--- src/rtl/uart_receiver_if.sv ---
// uart_receiver_if
//   Received-byte bus from the UART RX stage to its consumer.
//   o_data        : last correctly received byte, held between frames
//   o_data_valid  : one-cycle pulse, o_data updated this cycle
//   o_frame_error : one-cycle pulse, stop bit sampled low
//   o_busy        : high while a frame is in progress
//   master = receiver (drives), slave = consumer (observes)
interface uart_receiver_if;
  logic [7:0] o_data;
  logic       o_data_valid;
  logic       o_frame_error;
  logic       o_busy;

  modport master (
    output o_data,
    output o_data_valid,
    output o_frame_error,
    output o_busy
  );

  modport slave (
    input o_data,
    input o_data_valid,
    input o_frame_error,
    input o_busy
  );
endinterface

--- src/rtl/uart_receiver.sv ---
// uart_receiver
//   8N1 UART receive stage. The serial line is synchronised, the start
//   bit is confirmed at mid-bit, and every following bit is sampled one
//   bit time later, i.e. near the middle of each bit.
//   Ports:
//     clk   : system clock, rising edge
//     rst_n : asynchronous active-low reset
//     i_rx  : serial line, asynchronous to clk, idle high
//     rx_o  : received-byte bus (uart_receiver_if.master)
//   Legal parameter range: 4 <= CLOCK_FREQ/BAUD_RATE <= 65535.
//
//   state     | meaning
//   ----------+-----------------------------------------------
//   IDLE      | line idle, waiting for rx_s low
//   START     | timing half a bit to confirm the start bit
//   DATA      | sampling 8 data bits, LSB first
//   STOP      | sampling the stop bit
//   WAIT_IDLE | after a framing error, wait for the line high
module uart_receiver #(
  parameter int unsigned BAUD_RATE  = 9600,
  parameter int unsigned CLOCK_FREQ = 50000000
) (
  input  logic             clk,
  input  logic             rst_n,
  input  logic             i_rx,
  uart_receiver_if.master  rx_o
);

  localparam int unsigned BIT_TIME = CLOCK_FREQ / BAUD_RATE;
  localparam int unsigned HALF_BIT = BIT_TIME / 2;
  localparam logic [15:0] BIT_LAST  = 16'(BIT_TIME - 1);
  localparam logic [15:0] HALF_LAST = 16'(HALF_BIT - 1);

  typedef enum logic [2:0] {
    IDLE      = 3'd0,
    START     = 3'd1,
    DATA      = 3'd2,
    STOP      = 3'd3,
    WAIT_IDLE = 3'd4
  } state_t;

  logic [1:0]  sync_q;
  logic        rx_s;
  state_t      state_q;
  logic [15:0] clk_cnt_q;
  logic [2:0]  bit_idx_q;
  logic [7:0]  shift_q;
  logic [7:0]  data_q;
  logic        data_valid_q;
  logic        frame_err_q;
  logic        busy_q;

  // Two-flop synchroniser, reset to the idle (high) line level so a
  // released reset never looks like a start edge.
  always_ff @(posedge clk or negedge rst_n) begin
    if (!rst_n) begin
      sync_q <= 2'b11;
    end else begin
      sync_q <= {sync_q[0], i_rx};
    end
  end

  assign rx_s = sync_q[1];

  always_ff @(posedge clk or negedge rst_n) begin
    if (!rst_n) begin
      state_q      <= IDLE;
      clk_cnt_q    <= 16'd0;
      bit_idx_q    <= 3'd0;
      shift_q      <= 8'h00;
      data_q       <= 8'h00;
      data_valid_q <= 1'b0;
      frame_err_q  <= 1'b0;
      busy_q       <= 1'b0;
    end else begin
      data_valid_q <= 1'b0;
      frame_err_q  <= 1'b0;
      case (state_q)
        IDLE: begin
          if (!rx_s) begin
            state_q   <= START;
            clk_cnt_q <= 16'd0;
            busy_q    <= 1'b1;
          end
        end

        START: begin
          if (clk_cnt_q == HALF_LAST) begin
            clk_cnt_q <= 16'd0;
            if (rx_s) begin
              // Line went back high before mid-bit: treat as a glitch.
              state_q <= IDLE;
              busy_q  <= 1'b0;
            end else begin
              state_q   <= DATA;
              bit_idx_q <= 3'd0;
            end
          end else begin
            clk_cnt_q <= clk_cnt_q + 16'd1;
          end
        end

        DATA: begin
          if (clk_cnt_q == BIT_LAST) begin
            clk_cnt_q          <= 16'd0;
            shift_q[bit_idx_q] <= rx_s;
            if (bit_idx_q == 3'd7) begin
              state_q   <= STOP;
              bit_idx_q <= 3'd0;
            end else begin
              bit_idx_q <= bit_idx_q + 3'd1;
            end
          end else begin
            clk_cnt_q <= clk_cnt_q + 16'd1;
          end
        end

        STOP: begin
          if (clk_cnt_q == BIT_LAST) begin
            clk_cnt_q <= 16'd0;
            if (rx_s) begin
              // Returning to IDLE here lets the next start bit follow
              // immediately with no idle gap.
              data_q       <= shift_q;
              data_valid_q <= 1'b1;
              state_q      <= IDLE;
              busy_q       <= 1'b0;
            end else begin
              frame_err_q <= 1'b1;
              state_q     <= WAIT_IDLE;
            end
          end else begin
            clk_cnt_q <= clk_cnt_q + 16'd1;
          end
        end

        WAIT_IDLE: begin
          // A held-low line (break) must not decode as a stream of 0x00.
          if (rx_s) begin
            state_q <= IDLE;
            busy_q  <= 1'b0;
          end
        end

        default: begin
          state_q   <= IDLE;
          clk_cnt_q <= 16'd0;
          bit_idx_q <= 3'd0;
          busy_q    <= 1'b0;
        end
      endcase
    end
  end

  assign rx_o.o_data        = data_q;
  assign rx_o.o_data_valid  = data_valid_q;
  assign rx_o.o_frame_error = frame_err_q;
  assign rx_o.o_busy        = busy_q;

endmodule

--- src/flat_wrapper.sv ---
// flat-port wrapper written by rule: the top's interface ports become plain ports
module uart_receiver_flat 
#(
  parameter int unsigned BAUD_RATE  = 9600,
  parameter int unsigned CLOCK_FREQ = 50000000
)
  (clk, rst_n, i_rx, rx_o_o_data, rx_o_o_data_valid, rx_o_o_frame_error, rx_o_o_busy);
  uart_receiver_if rx_o_i ();
  input  logic clk;
  input  logic rst_n;
  input  logic i_rx;
  output wire logic [$bits(rx_o_i.o_data)-1:0] rx_o_o_data;
  output wire logic [$bits(rx_o_i.o_data_valid)-1:0] rx_o_o_data_valid;
  output wire logic [$bits(rx_o_i.o_frame_error)-1:0] rx_o_o_frame_error;
  output wire logic [$bits(rx_o_i.o_busy)-1:0] rx_o_o_busy;
  assign rx_o_o_data = rx_o_i.o_data;
  assign rx_o_o_data_valid = rx_o_i.o_data_valid;
  assign rx_o_o_frame_error = rx_o_i.o_frame_error;
  assign rx_o_o_busy = rx_o_i.o_busy;
  uart_receiver #(.BAUD_RATE(BAUD_RATE), .CLOCK_FREQ(CLOCK_FREQ)) u_core (.clk(clk), .rst_n(rst_n), .i_rx(i_rx), .rx_o(rx_o_i));
endmodule
--- config.mk ---
export PLATFORM = asap7
export DESIGN_NAME = uart_receiver_flat
export DESIGN_NICKNAME = d
export VERILOG_FILES = /design/src/rtl/uart_receiver_if.sv /design/src/rtl/uart_receiver.sv /design/src/flat_wrapper.sv
export SDC_FILE = /design/constraint.sdc
export NUM_CORES = 1
export LEC_CHECK = 0
export BUFFER_PORTS_ARGS = -buffer_cell BUFx2_ASAP7_75t_R
export CAP_MARGIN = 20
export CORE_AREA = 1 1 8.7 8.9
export CORNER = TC
export DETAILED_ROUTE_END_ITERATION = 6
export DIE_AREA = 0 0 9.7 9.9
export HOLD_SLACK_MARGIN = 3.0
export PLACE_DENSITY_LB_ADDON = 0.3
export SYNTH_ARGS = -nofsm -noshare
export SYNTH_HDL_FRONTEND = slang
export SYNTH_SLANG_ARGS = --single-unit
export TNS_END_PERCENT = 50
--- constraint.sdc ---
# times in ps, capacitances in fF
create_clock -name clk -period 360 [get_ports clk]
set_clock_uncertainty 10 [all_clocks]
set_input_delay 36 -clock clk [delete_from_list [all_inputs] [get_ports clk]]
set_output_delay 36 -clock clk [all_outputs]
set_load 2 [all_outputs]
# Word-level counts from Yosys, hierarchy flattened
# Index checks and enable logic that the tools add are counted.
# Widths: inputs -> output; s select.
dict set report totals {
  output_inout_bits 11
  word_cells 72
  reg_bits 43
  inputBits 3
}
dict set report classes {
  n_eq_ne 14
  n_reduce_logical 10
  n_addsub 2
  bitwise_logic 3
  muxes 32
  order_cmp 2
}
# op count
set op_table {}
lappend op_table {{$pmux 16 s4} 1}
lappend op_table {{$mux 16} 3}
lappend op_table {{$mux 3} 11}
lappend op_table {{$add 16x1->16 const B} 1}
lappend op_table {{$eq 16x12->1 const B} 1}
lappend op_table {{$eq 16x13->1 const B} 1}
lappend op_table {{$pmux 3 s5} 1}
lappend op_table {{$mux 1} 11}
lappend op_table {{$ne 2x1->1 const B} 5}
lappend op_table {{$pmux 3 s3} 1}
lappend op_table {{$bwmux 8} 1}
lappend op_table {{$reduce_and 4->1} 2}
lappend op_table {{$eq 3x2->1 const B} 2}
lappend op_table {{$eq 3x3->1 const B} 2}
lappend op_table {{$reduce_and 6->1} 1}
lappend op_table {{$pmux 1 s5} 1}
lappend op_table {{$lt 3x4->1 const B} 1}
lappend op_table {{$ne 2x2->1 const B} 2}
lappend op_table {{$reduce_and 2->1} 2}
lappend op_table {{$add 3x1->3 const B} 1}
lappend op_table {{$demux 1 s3} 1}
lappend op_table {{$eq 3x1->1 const B} 1}
lappend op_table {{$ge 3x1->1 const B} 1}
lappend op_table {{$logic_not 3->1} 1}
lappend op_table {{other kinds (6)} 8}

# Depth between registers and ports, before layout
dict set report logic_depth {
  ltp_word 5
  ltp_mapped 8
  mapped_depth_nobuf 6
}

# Worst setup path before layout
# No wires, ideal clock.
dict set report synth_timing {
  kind {reg2reg}
  startpoint {reg u_core.clk_cnt_q[0]}
  endpoint {reg u_core.clk_cnt_q[15]}
  path_stages_with_launch 7
  path_slack_ps 28.8
  required_time_ps 331.5
  setup_time_ps 18.5
  path_buffers 0
  arrival_time_ps 302.7
  synth_period_minus_slack_ps 331.2
  path_cell_list {DFFASRHQNx1 OR4x1 AO211x2 OR3x1 OR5x1 XOR2x2 AND2x4}
}
dict set report synth_between {
  elab_chain_len 3
  elab_cells_between_ends 6
  classes_between {1 x add/sub; 2 x eq/ne; 3 x mux}
}
# element line
set synth_rtl {}
lappend synth_rtl {{start, declared} uart_receiver.sv:45} ;# logic [15:0] clk_cnt_q;
lappend synth_rtl {{start signal, assigned} uart_receiver.sv:99} ;# clk_cnt_q <= clk_cnt_q + 16'd1;
lappend synth_rtl {{start signal, assigned} uart_receiver.sv:114} ;# clk_cnt_q <= clk_cnt_q + 16'd1;
lappend synth_rtl {{start signal, assigned} uart_receiver.sv:133} ;# clk_cnt_q <= clk_cnt_q + 16'd1;
lappend synth_rtl {{$add 16x1->16, or another cell as far along} {uart_receiver.sv:99, uart_receiver.sv:114, uart_receiver.sv:133}}
lappend synth_rtl {{$mux 16 (on tied branches)} {uart_receiver.sv:88, uart_receiver.sv:104, uart_receiver.sv:119}}
lappend synth_rtl {{$pmux 16 s4 (*)} uart_receiver.sv:78} ;# case (state_q)
# Every way passes the cells marked *; elsewhere a longest branch is shown, timed or not.
# A chain may end at the register's enable or synchronous reset.

# Worst setup path in the final report
dict set report layout_timing {
  startpoint {reg u_core.clk_cnt_q[1]}
  endpoint {reg u_core.clk_cnt_q[8]}
}
# Same word-level chain as after synthesis.

==> results.yml <==
outcome:
  status: "finished, final reports clean"
clock_tree:
  ctsRootBufferMaster: "BUFx2"
  post-cts-setup-buffers: 0
  clock-sinks: 43
  clock_tree.buffer_depth: 2
  cts-htree-levels: 2
  clk_pin_slew_ps: 44
  clk_latency_ps: 58
  cts_resized: 0
  cts_inserted_buffers: 5
  cts_tree: "done"
  cts_hold_buf: 7
synthesis:
  yosysWarnings: 1
  avgSynthCellArea_sq_um: 0.142
  synth_cell_type_count: 27
  synth_area_sq_um: 34.6
  synthCells: 244
  yosysSeqAreaShare_pct: 47.1
  yosys_register_bits: 43
drt:
  dr.pass1.iters: 2
  wl_m4_um: 36
  wl_m3_um: 299
  drt_iter0_markers: 41
  via_count: 2306
  postRouteAntennaNets: 0
  wl_per_cell_um: 1.47
  wl_m2_um: 194
  via_per_inst: 6.28
  drt-total-wl_um: 541
  highest_layer: "M5"
  drc: 0
grt:
  grt_max_degree: 42
  grt_overflow: 0
  grt_pass1_vias: 2071
  grt_pass1_wl_um: 931
  grt.total_usage_pct: 7.33
timing:
  period_minus_slack_ps: 338
  hold_viol: 0
  clock.fmax_ghz: 2.95
  slew-limit-headroom_pct: 60.3
  setup-violations-final: 0
  rsz0062_at_grt: "no"
  worstMarginPinSlew_ps: 127
  drv_slew: 0
  fin_crit_sh_pct: 94.0
  fin_tns_setup_ps: 0
layout:
  finalNetCount: 313
  multi_input_area_sq_um: 15.9
  finalNonFillerCells: 367
  seqCellArea_sq_um: 16.3
  final_cell_mix: "43 x DFFASRHQNx1, 43 x TIEHIx1, 34 x INVx1, 25 x BUFx2, 19 x NAND2x1"
  fill_cells: 326
  drive_gt1_share_pct: 27.7
  diodes: 0
  syn_to_final_growth_pct: 15.7
pwr:
  max-vdd-ir-drop_mv: 1.35
  p_total_uw: 164
  powerDensity_mw_per_mm2: 4090
  cellLeakagePower_uw: 0.0325
floorplanning:
  coreArea_sq_um: 58.0
  dieArea_sq_um: 96.0
  start_util_pct: 59.8
  chipWidth_um: 9.70
  die_h_um: 9.90
  num_rows: 28
  io_pins: 14
setup_path:
  worstSetupStartpointType: "flip-flop"
  end_kind: "flip-flop"
  cp_max_fo: 15
  worst-setup-path-type: "flip-flop to flip-flop"
  worstPathArrival_ps: 385
  required_ps: 407
run:
  cap_viol_max_count: 0
placed_design:
  dp_hpwl_um: 399
  dpl.cell_count: 352
  numPortBuffers: 13
  gp_congestion: 0.518
hold_path:
  min_path_type: "primary input to flip-flop"
## flip-flops by register name, indices dropped and copies added (netlist names)
register,cells
u_core.sync_q,2
u_core.rx_o.o_busy,1
u_core.bit_idx_q,3
u_core.rx_o.o_data_valid,1
u_core.shift_q,8
u_core.state_q,3
u_core.clk_cnt_q,16
u_core.rx_o.o_frame_error,1
u_core.rx_o.o_data,8
## metrics by stage
step                hold slack, ps  util (%)  cell area, sq um  worst slack, ps
floorplan                   -0.668         -              36.5             28.8
finish                        11.2      69.1              40.1             21.5
CTS                           9.81      69.1              40.1             25.4
global placement              20.4      67.1              38.9             35.2
global route                  7.37      69.1              40.1             15.5
detailed placement            20.6      67.1              38.9             29.9
## layout make-up
class                           instances  share of cell area [%]
Clock buffer                            5                   0.910
Tie cell                               43                    4.69
Timing Repair Buffer                   29                    5.60
Multi-Input combinational cell        154                    39.6
Inverter                               34                    3.71
Sequential cell                        43                    40.7
Clock inverter                          3                   0.728
Tap cell                               56                    4.08
## synthesized netlist by cell type
cell	count	area, sq um
OR4x1	9	0.919
NAND2x2	1	0.146
BUFx6f	1	0.146
NOR3x1	1	0.160
AND2x4	7	1.02
XOR2x2	3	0.481
XNOR2x2	5	0.802
AO211x2	1	0.233
OR3x1	7	0.612
NAND2x1	19	1.66
AO21x1	15	1.31
AND3x2	3	0.306
BUFx2	11	0.802
DFFASRHQNx1	43	16.3
AND3x1	15	1.31
AOI22x1	3	0.437
AND2x2	13	1.14
AND5x1	1	0.117
AND4x1	10	1.02
OR2x2	3	0.262
INVx1	34	1.49
OR5x1	4	0.467
OAI21x1	3	0.350
OA21x2	13	1.33
TIEHIx1	1	0.0437
AOI21x1	7	0.816
NOR2x1	11	0.962
## final timing paths
check                                     from                   to  slack (ps)  cells after the start
max                        u_core.clk_cnt_q[1]  u_core.clk_cnt_q[8]          22                      6
min                                       i_rx     u_core.sync_q[0]          11                      4
max reg2reg                u_core.clk_cnt_q[1]  u_core.clk_cnt_q[8]          22                      6
min reg2reg                   u_core.sync_q[0]     u_core.sync_q[1]          37                      1
max in group asynchronous                rst_n    u_core.shift_q[3]         258                      5
min in group asynchronous                rst_n     u_core.sync_q[0]          14                      5
## critical path, stage by stage (launching register included)
cell and delay [ps]:
DFFASRHQNx1 80, OR4x1 49, OR4x1 44, OR3x1 36, AOI22x1 38, NAND2x2 42, AND2x4 34
## per-layer routing
| metal | vias up | track usage [%] |
|---|---|---|
| M1 | 898 | - |
| M2 | 1284 | 15.3 |
| M3 | 113 | 16.3 |
| M4 | 11 | 2.03 |
| M5 | 0 | 1.85 |
| M6 | 0 | 0 |
| M7 | - | 0 |
## kinds of logic (layout without fill, tap and decap cells)
kind of cell / count (synthesis) / after routing / share of synthesized area, %
buffers and inverters: 46 / 71 / 7.03
AO/OA/AOI/OAI: 42 / 42 / 12.9
XOR/XNOR: 8 / 8 / 3.70
flip-flops: 43 / 43 / 47.1
AND/OR/NAND/NOR: 104 / 104 / 29.2
other: 1 / 43 / 0.126
## where the power goes
part	internal, uW	leakage, uW	switching (uW)
clock	19.3	0.000699	52.5
combinational	2.73	0.0255	7.96
sequential	81.0	0.00638	0.229
total	103	0.0325	60.7
Note: power is estimated with default switching activity, not from simulation.
